File: src/rtl/tcm_enc_4d8psk_r2_if.sv
// Stream bundle for the 4D-8PSK rate-8/9 TCM encoder: symbol input
// handshake plus the encoded output stream.
interface tcm_enc_4d8psk_r2_if #(
   parameter int pCNT_W = 16
);
   logic              ival;
   logic              isop;
   logic              ieop;
   logic [7:0]        idat;
   logic              oval;
   logic              osop;
   logic              oeop;
   logic              oerr;
   logic [11:0]       osym;
   logic [pCNT_W-1:0] ocnt;

   modport master (
      output ival, isop, ieop, idat,
      input  oval, osop, oeop, oerr, osym, ocnt
   );

   modport slave (
      input  ival, isop, ieop, idat,
      output oval, osop, oeop, oerr, osym, ocnt
   );
endinterface

File: src/rtl/tcm_enc_4d8psk_r2.sv
// 4D-8PSK trellis-coded modulation encoder, 64-state systematic feedback
// code. Each enabled clock accepts one 4D symbol (8 info bits), adds the
// parity bit x0 from the encoder state and maps to four 8PSK phases.
// Two register stages: coded bits, then phase mapping / frame counter.
module tcm_enc_4d8psk_r2 #(
   parameter int         pCNT_W = 16,
   parameter logic [5:0] pC0    = 6'h21,
   parameter logic [5:0] pC1    = 6'h0E,
   parameter logic [5:0] pC2    = 6'h16,
   parameter logic [5:0] pC3    = 6'h0A
) (
   input  logic               iclk,
   input  logic               ireset,
   input  logic               iclkena,
   tcm_enc_4d8psk_r2_if.slave bus
);

   typedef enum logic {IDLE = 1'b0, FRAME = 1'b1} state_t;

   // Phase addition wraps naturally in 3 bits (mod 8).
   function automatic logic [2:0] add_mod8(input logic [2:0] a, input logic [2:0] b);
      return a + b;
   endfunction

   // Frame symbol counter sticks at all-ones rather than wrapping.
   function automatic logic [pCNT_W-1:0] sat_inc(input logic [pCNT_W-1:0] v);
      if (&v) return v;
      return v + {{(pCNT_W-1){1'b0}}, 1'b1};
   endfunction

   state_t            fsm_q, fsm_d;
   logic [5:0]        s_q, s_d, s_use;
   logic              x0;
   logic              err_d;

   logic              vld_p1_q;
   logic [3:0]        x_p1_q;
   logic [4:0]        u_p1_q;
   logic              sop_p1_q, eop_p1_q, err_p1_q;

   logic              oval_q, osop_q, oeop_q, oerr_q;
   logic [11:0]       osym_q, osym_d;
   logic [pCNT_W-1:0] ocnt_q, ocnt_d;

   logic [2:0]        y0, y1, y2, y3;

   // Encoder next state and framing decisions for the symbol at the input.
   always_comb begin
      s_use = (bus.ival && bus.isop) ? 6'd0 : s_q;
      x0    = s_use[0];
      s_d   = {1'b0, s_use[5:1]};
      if (x0)          s_d = s_d ^ pC0;
      if (bus.idat[0]) s_d = s_d ^ pC1;
      if (bus.idat[1]) s_d = s_d ^ pC2;
      if (bus.idat[2]) s_d = s_d ^ pC3;
      fsm_d = fsm_q;
      err_d = 1'b0;
      if (bus.isop) begin
         err_d = (fsm_q == FRAME);
         fsm_d = bus.ieop ? IDLE : FRAME;
      end else begin
         err_d = (fsm_q == IDLE);
         if (bus.ieop) fsm_d = IDLE;
      end
   end

   // Encoder state and frame FSM advance only on accepted symbols.
   always_ff @(posedge iclk) begin
      if (!ireset) begin
         s_q   <= 6'd0;
         fsm_q <= IDLE;
      end else if (iclkena && bus.ival) begin
         s_q   <= s_d;
         fsm_q <= fsm_d;
      end
   end

   // Stage 1: coded bits x0..x3, uncoded bits u0..u4 and frame flags.
   always_ff @(posedge iclk) begin
      if (!ireset) begin
         vld_p1_q <= 1'b0;
         x_p1_q   <= 4'd0;
         u_p1_q   <= 5'd0;
         sop_p1_q <= 1'b0;
         eop_p1_q <= 1'b0;
         err_p1_q <= 1'b0;
      end else if (iclkena) begin
         vld_p1_q <= bus.ival;
         x_p1_q   <= {bus.idat[2:0], x0};
         u_p1_q   <= bus.idat[7:3];
         sop_p1_q <= bus.isop;
         eop_p1_q <= bus.ieop;
         err_p1_q <= err_d;
      end
   end

   // 8PSK mapping: y0 carries x0/x1/u0, the other phases are offsets from y0.
   always_comb begin
      y0     = {u_p1_q[0], x_p1_q[1], x_p1_q[0]};
      y1     = add_mod8(y0, {u_p1_q[1], x_p1_q[2], 1'b0});
      y2     = add_mod8(y0, {u_p1_q[2], x_p1_q[3], 1'b0});
      y3     = add_mod8(y0, {u_p1_q[3], u_p1_q[4], 1'b0});
      osym_d = {y3, y2, y1, y0};
      ocnt_d = sop_p1_q ? '0 : sat_inc(ocnt_q);
   end

   // Stage 2: output register; flags are gated by valid so none stray alone.
   always_ff @(posedge iclk) begin
      if (!ireset) begin
         oval_q <= 1'b0;
         osop_q <= 1'b0;
         oeop_q <= 1'b0;
         oerr_q <= 1'b0;
         osym_q <= 12'd0;
         ocnt_q <= '0;
      end else if (iclkena) begin
         oval_q <= vld_p1_q;
         osop_q <= vld_p1_q & sop_p1_q;
         oeop_q <= vld_p1_q & eop_p1_q;
         oerr_q <= vld_p1_q & err_p1_q;
         if (vld_p1_q) begin
            osym_q <= osym_d;
            ocnt_q <= ocnt_d;
         end
      end
   end

   assign bus.oval = oval_q;
   assign bus.osop = osop_q;
   assign bus.oeop = oeop_q;
   assign bus.oerr = oerr_q;
   assign bus.osym = osym_q;
   assign bus.ocnt = ocnt_q;

endmodule

File: src/flat_wrapper.sv
// flat-port wrapper written by rule: the top's interface ports become plain ports
module tcm_enc_4d8psk_r2_flat 
#(
   parameter int         pCNT_W = 16,
   parameter logic [5:0] pC0    = 6'h21,
   parameter logic [5:0] pC1    = 6'h0E,
   parameter logic [5:0] pC2    = 6'h16,
   parameter logic [5:0] pC3    = 6'h0A
)
  (iclk, ireset, iclkena, bus_ival, bus_isop, bus_ieop, bus_idat, bus_oval, bus_osop, bus_oeop, bus_oerr, bus_osym, bus_ocnt);
  tcm_enc_4d8psk_r2_if #(.pCNT_W(pCNT_W)) bus_i ();
  input  logic iclk;
  input  logic ireset;
  input  logic iclkena;
  input wire logic [$bits(bus_i.ival)-1:0] bus_ival;
  input wire logic [$bits(bus_i.isop)-1:0] bus_isop;
  input wire logic [$bits(bus_i.ieop)-1:0] bus_ieop;
  input wire logic [$bits(bus_i.idat)-1:0] bus_idat;
  output wire logic [$bits(bus_i.oval)-1:0] bus_oval;
  output wire logic [$bits(bus_i.osop)-1:0] bus_osop;
  output wire logic [$bits(bus_i.oeop)-1:0] bus_oeop;
  output wire logic [$bits(bus_i.oerr)-1:0] bus_oerr;
  output wire logic [$bits(bus_i.osym)-1:0] bus_osym;
  output wire logic [$bits(bus_i.ocnt)-1:0] bus_ocnt;
  assign bus_i.ival = bus_ival;
  assign bus_i.isop = bus_isop;
  assign bus_i.ieop = bus_ieop;
  assign bus_i.idat = bus_idat;
  assign bus_oval = bus_i.oval;
  assign bus_osop = bus_i.osop;
  assign bus_oeop = bus_i.oeop;
  assign bus_oerr = bus_i.oerr;
  assign bus_osym = bus_i.osym;
  assign bus_ocnt = bus_i.ocnt;
  tcm_enc_4d8psk_r2 #(.pCNT_W(pCNT_W), .pC0(pC0), .pC1(pC1), .pC2(pC2), .pC3(pC3)) u_core (.iclk(iclk), .ireset(ireset), .iclkena(iclkena), .bus(bus_i));
endmodule
File: config.mk
export PLATFORM = asap7
export DESIGN_NAME = tcm_enc_4d8psk_r2_flat
export DESIGN_NICKNAME = d
export VERILOG_FILES = /design/src/rtl/tcm_enc_4d8psk_r2_if.sv /design/src/rtl/tcm_enc_4d8psk_r2.sv /design/src/flat_wrapper.sv
export SDC_FILE = /design/constraint.sdc
export NUM_CORES = 1
export LEC_CHECK = 0
export BUFFER_PORTS_ARGS = -buffer_cell BUFx2_ASAP7_75t_R
export CELL_PAD_IN_SITES_DETAIL_PLACEMENT = 0
export CELL_PAD_IN_SITES_GLOBAL_PLACEMENT = 2
export CORE_ASPECT_RATIO = 2
export CORE_MARGIN = 1
export CORE_UTILIZATION = 39
export CORNER = BC
export DETAILED_ROUTE_END_ITERATION = 10
export GPL_ROUTABILITY_DRIVEN = 0
export HOLD_SLACK_MARGIN = 3.0
export PLACE_DENSITY_LB_ADDON = 0.15
export SYNTH_ARGS = -nofsm -noshare
export SYNTH_HDL_FRONTEND = slang
export SYNTH_SLANG_ARGS = --single-unit
File: constraint.sdc
# times in ps, capacitances in fF
create_clock -name iclk -period 410 [get_ports iclk]
set_input_delay 20.5 -clock iclk [delete_from_list [all_inputs] [get_ports iclk]]
set_output_delay 20.5 -clock iclk [all_outputs]
set_load 2 [all_outputs]
==> results_dict.tcl, run 1 <==
set metrics [dict create \
    cts_max_level 2 \
    min_period_ps 235.6 \
    crit_family "flip-flops" \
    finalHoldViolations 0 \
    final_cell_mix "BUFx2 (55), DFFHQNx1 (49), INVx1 (43)" \
    critPathMaxStageDelay_ps 90 \
    port_buffers 45 \
    start_util_pct 40.14 \
    drive_above_1_share_pct 48.35 \
    fin_crit_sh_pct 57.47 \
    grt_pass1_wl_um 1145 \
    crit_end "u_core.bus.ocnt[9]" \
    worst-setup-path-type "reg2reg" \
    drtPass1Iterations 3 \
    synth_cells 294 \
    dp_hpwl_um 526.8 \
    cp.buffers_inverters 1 \
    clock_sinks 49 \
    vias 2500 \
    seq_area_frac_synth_pct 38.45 \
    gr-total-overflow 0 \
    stdcell_area_um2 43.08 \
    grt_max_degree 52 \
    syn2layout_area_growth_pct 15.93 \
    synth_cell_types 29 \
    synthesis.area_um2 37.16 \
    r2r_end "u_core.bus.ocnt[9]" \
    setup_viol_count_final 0 \
    num_antenna_cells 0 \
    synth_nets 308 \
    ys_ff_latch 49 \
    cp_cell_sequence "INVx1 > OR3x1 > OA31x2 > AND5x1 > AO32x1" \
    worst_pin_slew_ps 161.3 \
    die_area_um2 140.7 \
    fillers 531 \
    peakVddDrop_uv 2388 \
    startpoint_type "flip-flop" \
    viasPerCell 5.774 \
    grt_util_all_layers_pct 6.516 \
    cts_tree "done" \
    first_global_vias 2441 \
    avgSynthCellArea_um2 0.1264 \
    cts_buffers 5 \
    utilization_pct 46.54 \
    die_x_um 8.902 \
    power_density_nw_per_um2 8160 \
    ant_nets 0 \
    critPathCaptureType "flip-flop" \
    crit_fanout 28 \
    die_y_um 15.80 \
    drt-initial-drc-count 38 \
    wl_per_cell_um 1.647 \
    routed_wl_um 713 \
    drv_slew 0 \
    dp_worst_setup_slack_ps 174.5 \
    holdCritPathClass "in2reg" \
    cap_violations 0 \
    r2r_cells 5 \
    dpl.cell_count 416 \
    wl_m3_um 404 \
    ys.flop_type "DFFHQNx1" \
    tns_ps 0 \
    clock_skew_ps 2.884 \
    drc 0 \
    setup_slack_ps 174.4 \
    fmax_mhz 4244 \
    reg2reg_from "u_core.sop_p1_q" \
    outcome "finished clean" \
    ioPinCount 46 \
    nNetsFinal 346 \
    clockRootBuffer "BUFx4" \
    wl_m2_um 238 \
    yosys_warnings 1 \
    multi_input_area_um2 19.29 \
    crit_path_start "u_core.sop_p1_q" \
    path_clk_slew_ps 21 \
    clock_latency_ps 44 \
    critical-path-slowest-cell "DFFHQNx1" \
    critPathRequiredTime_ps 445 \
    r2r_slack_ps 174 \
    seq_area_um2 14.29 \
    path_depth 5 \
    place_area_um2 41.66 \
    layout_commonest_cell "BUFx2" \
    rsz0062_at_grt "false" \
    cp_data_arrival_time_ps 271 \
    fin_cells 433 \
    wl_m4_um 33 \
    row_count 50 \
    synthArstFlopShare_pct 0 \
    relSlewSlack_pct 49.59 \
    clockBufferDepth 2 \
    core_um2 92.58 \
    p_leak_nw 27.36 \
]
-- metrics by stage --
| step | hold WS, ps | total power, W |
|---|---|---|
| after floorplan | 31.21 | 0.0002493 |
| after global placement | 42.63 | 0.0002575 |
| after detailed placement | 42.77 | 0.0002577 |
| after CTS | 5.097 | 0.0003540 |
| after global routing | 4.573 | 0.0003611 |
| final | 6.311 | 0.0003516 |
-- final cells by class --
cell class,count,area share (%)
multi-input combinational,179,44.77
sequential,49,33.16
timing repair buffer,54,9.137
tap,100,6.768
inverter,43,4.365
clock buffer,7,1.624
clock inverter,1,0.1692
-- cell usage after synthesis (4+ instances only) --
| library cell | number | area share [%] |
|---|---|---|
| DFFHQNx1 | 49 | 38 |
| INVx1 | 43 | 5.1 |
| OA211x2 | 30 | 9.4 |
| OA21x2 | 25 | 6.9 |
| NAND2x1 | 22 | 5.2 |
| BUFx2 | 21 | 4.1 |
| AND2x2 | 16 | 3.8 |
| AO21x1 | 14 | 3.3 |
| OR3x1 | 11 | 2.6 |
| XNOR2x2 | 10 | 4.3 |
| NOR2x1 | 8 | 1.9 |
| XOR2x2 | 7 | 3.0 |
| AND3x1 | 5 | 1.2 |
| AND4x1 | 4 | 1.1 |
-- flip-flops by register name, summed over array words and instances, names as in the netlist --
name and cells:
u_core.bus.osop 1, u_core.vld_p1_q 1, u_core.u_p1_q 5, u_core.bus.oerr 1
u_core.s_q 6, u_core.eop_p1_q 1, u_core.bus.osym 9, u_core.sop_p1_q 1
u_core.x_p1_q 4, u_core.bus.oeop 1, u_core.bus.oval 1, u_core.bus.ocnt 16
u_core.fsm_q 1, u_core.err_p1_q 1
-- worst reg2reg max path: cells and delay by family, from the launching register on --
kind	cells	stage delay, ps
buffers and inverters	1	32
AND/OR/NAND/NOR	2	56
flip-flops	1	90
AO/OA/AOI/OAI	2	49
-- logic make-up (layout without fill, tap and decap cells) --
logic type / after synthesis / in the layout / share of synthesized area (%)
simple gates: 83 / 83 / 20.95
buf+inv: 66 / 105 / 9.651
flops: 49 / 49 / 38.45
xor+xnor: 17 / 17 / 7.336
compound gates: 79 / 79 / 23.62
-- what timing repair did --
| item | 4_1_cts | 5_1_grt |
|---|---|---|
| hold buffers | 9 | 0 |
| resized for setup | 0 | 0 |
| endpoints found under the hold margin | 10 | 0 |
| setup buffers | 0 | 0 |
-- worst min-delay path by stage --
stage / cells past startpoint / endpoint / from
3_3_place_gp: 2 / u_core.u_p1_q[1] / bus_idat[4]
3_5_place_dp: 2 / u_core.u_p1_q[1] / bus_idat[4]
2_1_floorplan: 1 / u_core.eop_p1_q / bus_ieop
5_1_grt: 3 / u_core.u_p1_q[1] / bus_idat[4]
4_1_cts: 3 / u_core.u_p1_q[1] / bus_idat[4]
6_report: 3 / u_core.u_p1_q[1] / bus_idat[4]
-- metal layers --
| layer | global-route usage (%) | share of wire, % | vias to the layer above |
|---|---|---|---|
| M3 | 15.25 | 57 | 77 |
| M5 | 2.813 | 5.0 | 0 |
| M2 | 11.33 | 33 | 1320 |
| M6 | 0 | 0 | 0 |
| M7 | 0 | 0 | - |
| M1 | - | - | 1068 |
| M4 | 1.931 | 4.6 | 35 |
-- where the power goes --
| group | internal [W] | total, W | switching [W] |
|---|---|---|---|
| clock | 0.0000398 | 0.0000997 | 0.0000600 |
| combinational | 0.0000333 | 0.0000566 | 0.0000232 |
| sequential | 0.000187 | 0.000195 | 0.00000812 |
| total | 0.000260 | 0.000352 | 0.0000914 |
No activity file was read; power rests on OpenSTA's default activity.
==> inputs of run 2 (changes only) <==
--- a/config.mk
+++ b/config.mk
@@ -10,7 +10,7 @@
 export CELL_PAD_IN_SITES_GLOBAL_PLACEMENT = 2
 export CORE_ASPECT_RATIO = 2
 export CORE_MARGIN = 1
-export CORE_UTILIZATION = 39
+export CORE_UTILIZATION = 33
 export CORNER = BC
 export DETAILED_ROUTE_END_ITERATION = 10
 export GPL_ROUTABILITY_DRIVEN = 0
==> constraint.sdc (replaced) <==
# times in ps, capacitances in fF
create_clock -name iclk -period 190 [get_ports iclk]
set_input_delay 9.5 -clock iclk [delete_from_list [all_inputs] [get_ports iclk]]
set_output_delay 9.5 -clock iclk [all_outputs]
set_load 2 [all_outputs]
==> run 2 against run 1 <==
The run now ends with negative setup slack unresolved. Via count increased by 11%. Worst setup slack got worse by 190 ps. Clock skew barely moved. Count of clock-buffer cells in the layout shrank 1. Clock power is 130% higher. Hold slack worse by 1.4 ps. Sequential cell count unchanged. Register-to-register slack lost 190 ps. Combinational power rose by 150%. Largest cell class unchanged. Highest routed layer unchanged.
==> results_dict.tcl, run 2 (synthesized netlist as in run 1, its figures left out) <==
set metrics [dict create \
    clockRootBuffer "BUFx4" \
    grt_util_all_layers_pct 6.284 \
    core_um2 110.7 \
    power_density_nw_per_um2 16560 \
    finalHoldViolations 0 \
    whs_ps 4.915 \
    critPathCaptureType "flip-flop" \
    vias 2768 \
    wl_per_cell_um 1.669 \
    grt_max_degree 33 \
    clock_latency_ps 45 \
    crit_top_cell "OR5x1" \
    min_period_ps 201.3 \
    swShare_pct 25.25 \
    internal_power_w 0.0005867 \
    drc 0 \
    drive_above_1_share_pct 54.69 \
    stdcell_area_um2 47.39 \
    combinationalPowerShare_pct 17.9 \
    holdCritPathClass "in2reg" \
    crit_fanout 6 \
    seq_power_share_pct 53.0 \
    cts_tree "done" \
    routed_wl_um 806 \
    critPathMaxStageDelay_ps 47 \
    viasPerCell 5.731 \
    drt-initial-drc-count 31 \
    port_buffers 45 \
    fin_crit_sh_pct 105.9 \
    cts_buffers 5 \
    num_antenna_cells 0 \
    outcome "finished, violations left" \
    rsz0062_at_grt "true" \
    place_area_um2 44.59 \
    dp_worst_setup_slack_ps -13.88 \
    ant_nets 0 \
    worst-setup-path-type "reg2reg" \
    worst_pin_slew_ps 80.96 \
    clock_skew_ps 2.848 \
    switching_power_w 0.0001982 \
    layout_commonest_cell "BUFx2" \
    relSlewSlack_pct 74.70 \
    die_area_um2 161.6 \
    die_y_um 17.01 \
    drv_slew 0 \
    critPathRequiredTime_ps 226 \
    critical-path-slowest-cell "OR5x1" \
    cp_data_arrival_time_ps 238 \
    start_util_pct 33.58 \
    row_count 55 \
    cts_max_level 2 \
    die_x_um 9.503 \
    final_cell_mix "BUFx2 (64), DFFHQNx1 (48), INVx1 (43)" \
    syn2layout_area_growth_pct 27.50 \
    grt_pass1_wl_um 1273 \
    cp_cell_sequence "OR5x1 > BUFx3 > OR5x1 > INVx1 > AND4x2 > OA21x2" \
    gr-total-overflow 0 \
    largest_reg_flops 16 \
    clockBufferDepth 2 \
    fmax_mhz 4968 \
    p_leak_nw 31.83 \
    ioPinCount 46 \
    startpoint_type "flip-flop" \
    drtPass1Iterations 4 \
    setup_viol_count_final 12 \
    setup_slack_ps -11.30 \
    path_clk_slew_ps 21 \
    peakVddDrop_uv 4330 \
    first_global_vias 2748 \
    clock_sinks 49 \
    cap_violations 0 \
    nNetsFinal 387 \
    clkPwrFrac_pct 29.1 \
    dp_hpwl_um 600.4 \
    violations "negative setup slack" \
]
## run 2: cell count changes in the layout (fill, tap and decap cells not counted)
cell and change:
BUFx12 +1, NOR3x1 -1, DFFHQNx2 +1, DFFHQNx1 -1, BUFx6f +1, NOR3x2 +1, AO31x2 +1, BUFx2 +9
BUFx3 +29, AND5x1 -1, AND5x2 +1, BUFx4f -1
## run 2: worst paths after layout
check,from,to,slack (ps),depth (start not counted)
max,u_core.bus.ocnt[1],u_core.bus.ocnt[11],-11,6
min,bus_ival,u_core.vld_p1_q,5,3
max reg2reg,u_core.bus.ocnt[1],u_core.bus.ocnt[11],-11,6
min reg2reg,u_core.bus.oeop,u_core.bus.oeop,48,2
## run 2: repair_timing
action                                  CTS  global route
pin swaps                                13             6
setup buffers                             2             0
hold buffers                             19             0
gates resized for setup                   2             0
endpoints found under the setup margin   15            15
gates cloned                              1             0
endpoints found under the hold margin    11             0
## run 2: through the flow
stage,setup TNS [ps],std cells,utilization (%),power [W]
finish,-61.63,483,42.82,0.0007849
detailed placement,-162.7,454,40.29,0.0005637
global route,-122.1,483,42.82,0.0008099
floorplan,-148.9,294,-,0.0005383
CTS,-43.35,483,42.82,0.0007944
global placement,-146.2,454,40.29,0.0005637
## run 2: area by class of cell
| cell class | instances | area (um2) |
|---|---|---|
| Clock inverter | 1 | 0.07290 |
| Multi-Input combinational cell | 180 | 19.83 |
| Clock buffer | 6 | 0.7436 |
| Fill cell | 611 | 63.28 |
| Timing Repair Buffer | 94 | 7.348 |
| Inverter | 43 | 1.881 |
| Sequential cell | 49 | 14.30 |
| Tap cell | 110 | 3.208 |
## run 2: power by group through the flow
stage	combinational, W	sequential [W]	clock (W)
detailed placement	0.000132	0.000432	0
global route	0.000147	0.000417	0.000246
finish	0.000140	0.000416	0.000228
global placement	0.000132	0.000431	0
floorplan	0.000110	0.000428	0
CTS	0.000142	0.000416	0.000236
## run 2: critical path: cells and delay by family, from the launching register on
kind / cells / cell delay, ps
buffers and inverters: 2 / 31
AOI/OAI and AO/OA: 1 / 15
DFF: 1 / 40
and+or+nand+nor: 3 / 108
## run 2: layer usage
layer / track usage [%] / vias up / routed length [um]
M3: 15.20 / 93 / 464
M2: 10.82 / 1494 / 270
M1: - / 1151 / -
M6: 0 / 0 / 0
M5: 2.295 / 0 / 31
M4: 1.729 / 30 / 40
M7: 0 / - / 0
==> inputs of run 3 (changes only) <==
--- a/config.mk
+++ b/config.mk
@@ -6,11 +6,11 @@
 export NUM_CORES = 1
 export LEC_CHECK = 0
 export BUFFER_PORTS_ARGS = -buffer_cell BUFx2_ASAP7_75t_R
-export CELL_PAD_IN_SITES_DETAIL_PLACEMENT = 0
-export CELL_PAD_IN_SITES_GLOBAL_PLACEMENT = 2
+export CELL_PAD_IN_SITES_DETAIL_PLACEMENT = 1
+export CELL_PAD_IN_SITES_GLOBAL_PLACEMENT = 1
 export CORE_ASPECT_RATIO = 2
 export CORE_MARGIN = 1
-export CORE_UTILIZATION = 33
+export CORE_UTILIZATION = 40
 export CORNER = BC
 export DETAILED_ROUTE_END_ITERATION = 10
 export GPL_ROUTABILITY_DRIVEN = 0
==> constraint.sdc (replaced) <==
# times in ps, capacitances in fF
create_clock -name iclk -period 210 [get_ports iclk]
set_input_delay 10.5 -clock iclk [delete_from_list [all_inputs] [get_ports iclk]]
set_output_delay 10.5 -clock iclk [all_outputs]
set_load 2 [all_outputs]
==> run 3 against run 2 <==
The flow now finishes without violations. Cell count decreased by 5.6%. Power is 4.1% lower. Sequential power is 9.6% lower. Die area down 15%. Sequential cell count unchanged. Combinational power fell by 13%. Worst setup slack better by 22 ps. Critical path type unchanged. Largest cell class unchanged.
==> results_dict.tcl, run 3 (synthesized netlist as in run 1, its figures left out) <==
set metrics [dict create \
    grt_util_all_layers_pct 6.823 \
    drive_above_1_share_pct 51.69 \
    drc 0 \
    critical-path-slowest-cell "OR5x1" \
    whs_endpoint "u_core.vld_p1_q" \
    critPathCaptureType "flip-flop" \
    cp_cell_sequence "OR5x1 > OR3x2 > OA31x2 > AND5x1 > AO32x1" \
    ant_nets 0 \
    wl_m3_um 360 \
    grt_max_degree 28 \
    peakVddDrop_uv 4564 \
    largest_reg_flops 16 \
    startpoint_type "flip-flop" \
    relSlewSlack_pct 79.78 \
    cts_setup_buffers 0 \
    critPathRequiredTime_ps 253 \
    hold_path_startpoint "bus_ival" \
    place_area_um2 42.62 \
    power_density_nw_per_um2 16620 \
    min_period_ps 199.8 \
    stdcell_area_um2 45.29 \
    holdCritPathClass "in2reg" \
    r2r_slack_ps 10 \
    drt-initial-drc-count 30 \
    ioPinCount 46 \
    cp_data_arrival_time_ps 242 \
    clock_sinks 49 \
    core_um2 91.13 \
    clockBufferDepth 2 \
    rsz0062_at_grt "false" \
    num_antenna_cells 0 \
    cts_max_level 2 \
    drv_slew 0 \
    r2r_end "u_core.bus.ocnt[9]" \
    crit_fanout 9 \
    nNetsFinal 369 \
    finalHoldViolations 0 \
    cts_tree "done" \
    wl_m4_um 47 \
    dp_hpwl_um 539 \
    tns_ps 0 \
    gr-total-overflow 0 \
    setup_viol_count_final 0 \
    hold-path-cell-count 3 \
    clock_latency_ps 44 \
    dpl.cell_count 427 \
    wl_m2_um 296 \
    cts_buffers 5 \
    fin_cells 456 \
    cap_violations 0 \
    drtPass1Iterations 2 \
    final_cell_mix "BUFx2 (66), DFFHQNx1 (49), INVx1 (43)" \
    viasPerCell 5.776 \
    outcome "finished clean" \
    syn2layout_area_growth_pct 21.85 \
    fin_crit_sh_pct 95.14 \
    fmax_mhz 5005 \
    start_util_pct 40.78 \
    die_x_um 8.815 \
    first_global_vias 2683 \
    critPathMaxStageDelay_ps 45 \
    fillers 653 \
    routed_wl_um 727 \
    path_clk_slew_ps 21 \
    grt_pass1_wl_um 1232 \
    vias 2634 \
    port_buffers 45 \
    worst_pin_slew_ps 64.71 \
    r2r_cells 5 \
    layout_commonest_cell "BUFx2" \
    p_leak_nw 29.56 \
    reg2reg_from "u_core.bus.ocnt[4]" \
    die_y_um 15.63 \
    worst-setup-path-type "reg2reg" \
    wl_per_cell_um 1.594 \
    die_area_um2 137.8 \
    row_count 50 \
    clockRootBuffer "BUFx4" \
    clock_skew_ps 2.834 \
]
[run 3: cell count changes in the layout (fill, tap and decap cells not counted), sizes merged]
cell | previous run | this run
BUF | 100 | 84
AO31 | 2 | 1
[run 3: layout make-up]
class,instances,area (um2),area share (%)
repair buffers,77,5.774,12.75
well taps,100,2.916,6.439
multi-input cells,179,19.29,42.59
clock buffers,7,1.064,2.350
flip-flops and latches,49,14.29,31.55
clock inverters,1,0.07290,0.1610
inverters,43,1.881,4.153
[run 3: routing by layer]
layer | vias up | GRT usage [%] | share of wire [%]
M3 | 85 | 13.94 | 50
M2 | 1418 | 14.67 | 41
M6 | 0 | 0 | 0
M4 | 17 | 2.226 | 6.5
M1 | 1114 | - | -
M5 | 0 | 2.322 | 3.2
M7 | - | 0 | 0
[run 3: worst max path at each step]
stage                             from                  to  cells after the start
CTS                 u_core.bus.ocnt[4]  u_core.bus.ocnt[9]                      5
global route        u_core.bus.ocnt[4]  u_core.bus.ocnt[9]                      5
global placement    u_core.bus.ocnt[4]  u_core.bus.ocnt[9]                      5
detailed placement  u_core.bus.ocnt[4]  u_core.bus.ocnt[9]                      5
floorplan           u_core.bus.ocnt[0]  u_core.bus.ocnt[9]                      6
finish              u_core.bus.ocnt[4]  u_core.bus.ocnt[9]                      5
[run 3: critical path, delay by kind of cell (launching register included)]
kind / cells / cell delay, ps
and+or+nand+nor: 3 / 104
AOI/OAI and AO/OA: 2 / 50
DFF: 1 / 43
[run 3: what timing repair did]
item / 4_1_cts / 5_1_grt
endpoints found under the hold margin: 13 / 0
hold buffers: 21 / 0
gates resized for setup: 0 / 0
[run 3: metrics by stage]
| stage | power, W | util (%) | hold WS (ps) | setup slack (ps) |
|---|---|---|---|---|
| 5_1_grt | 0.0007729 | 49.70 | 5.994 | 3.190 |
| 4_1_cts | 0.0007585 | 49.70 | 4.999 | 10.89 |
| 2_1_floorplan | 0.0004867 | - | 21.21 | 0.5742 |
| 6_report | 0.0007527 | 49.70 | 6.327 | 10.22 |
| 3_3_place_gp | 0.0005031 | 46.77 | 32.58 | 11.70 |
| 3_5_place_dp | 0.0005048 | 46.77 | 33.00 | 7.582 |
[run 3: power by group]
part / switching, W / internal, W / total (W)
Clock: 0.000120 / 0.000135 / 0.000254
Sequential: 0.0000111 / 0.000365 / 0.000376
Combinational: 0.0000518 / 0.0000702 / 0.000122
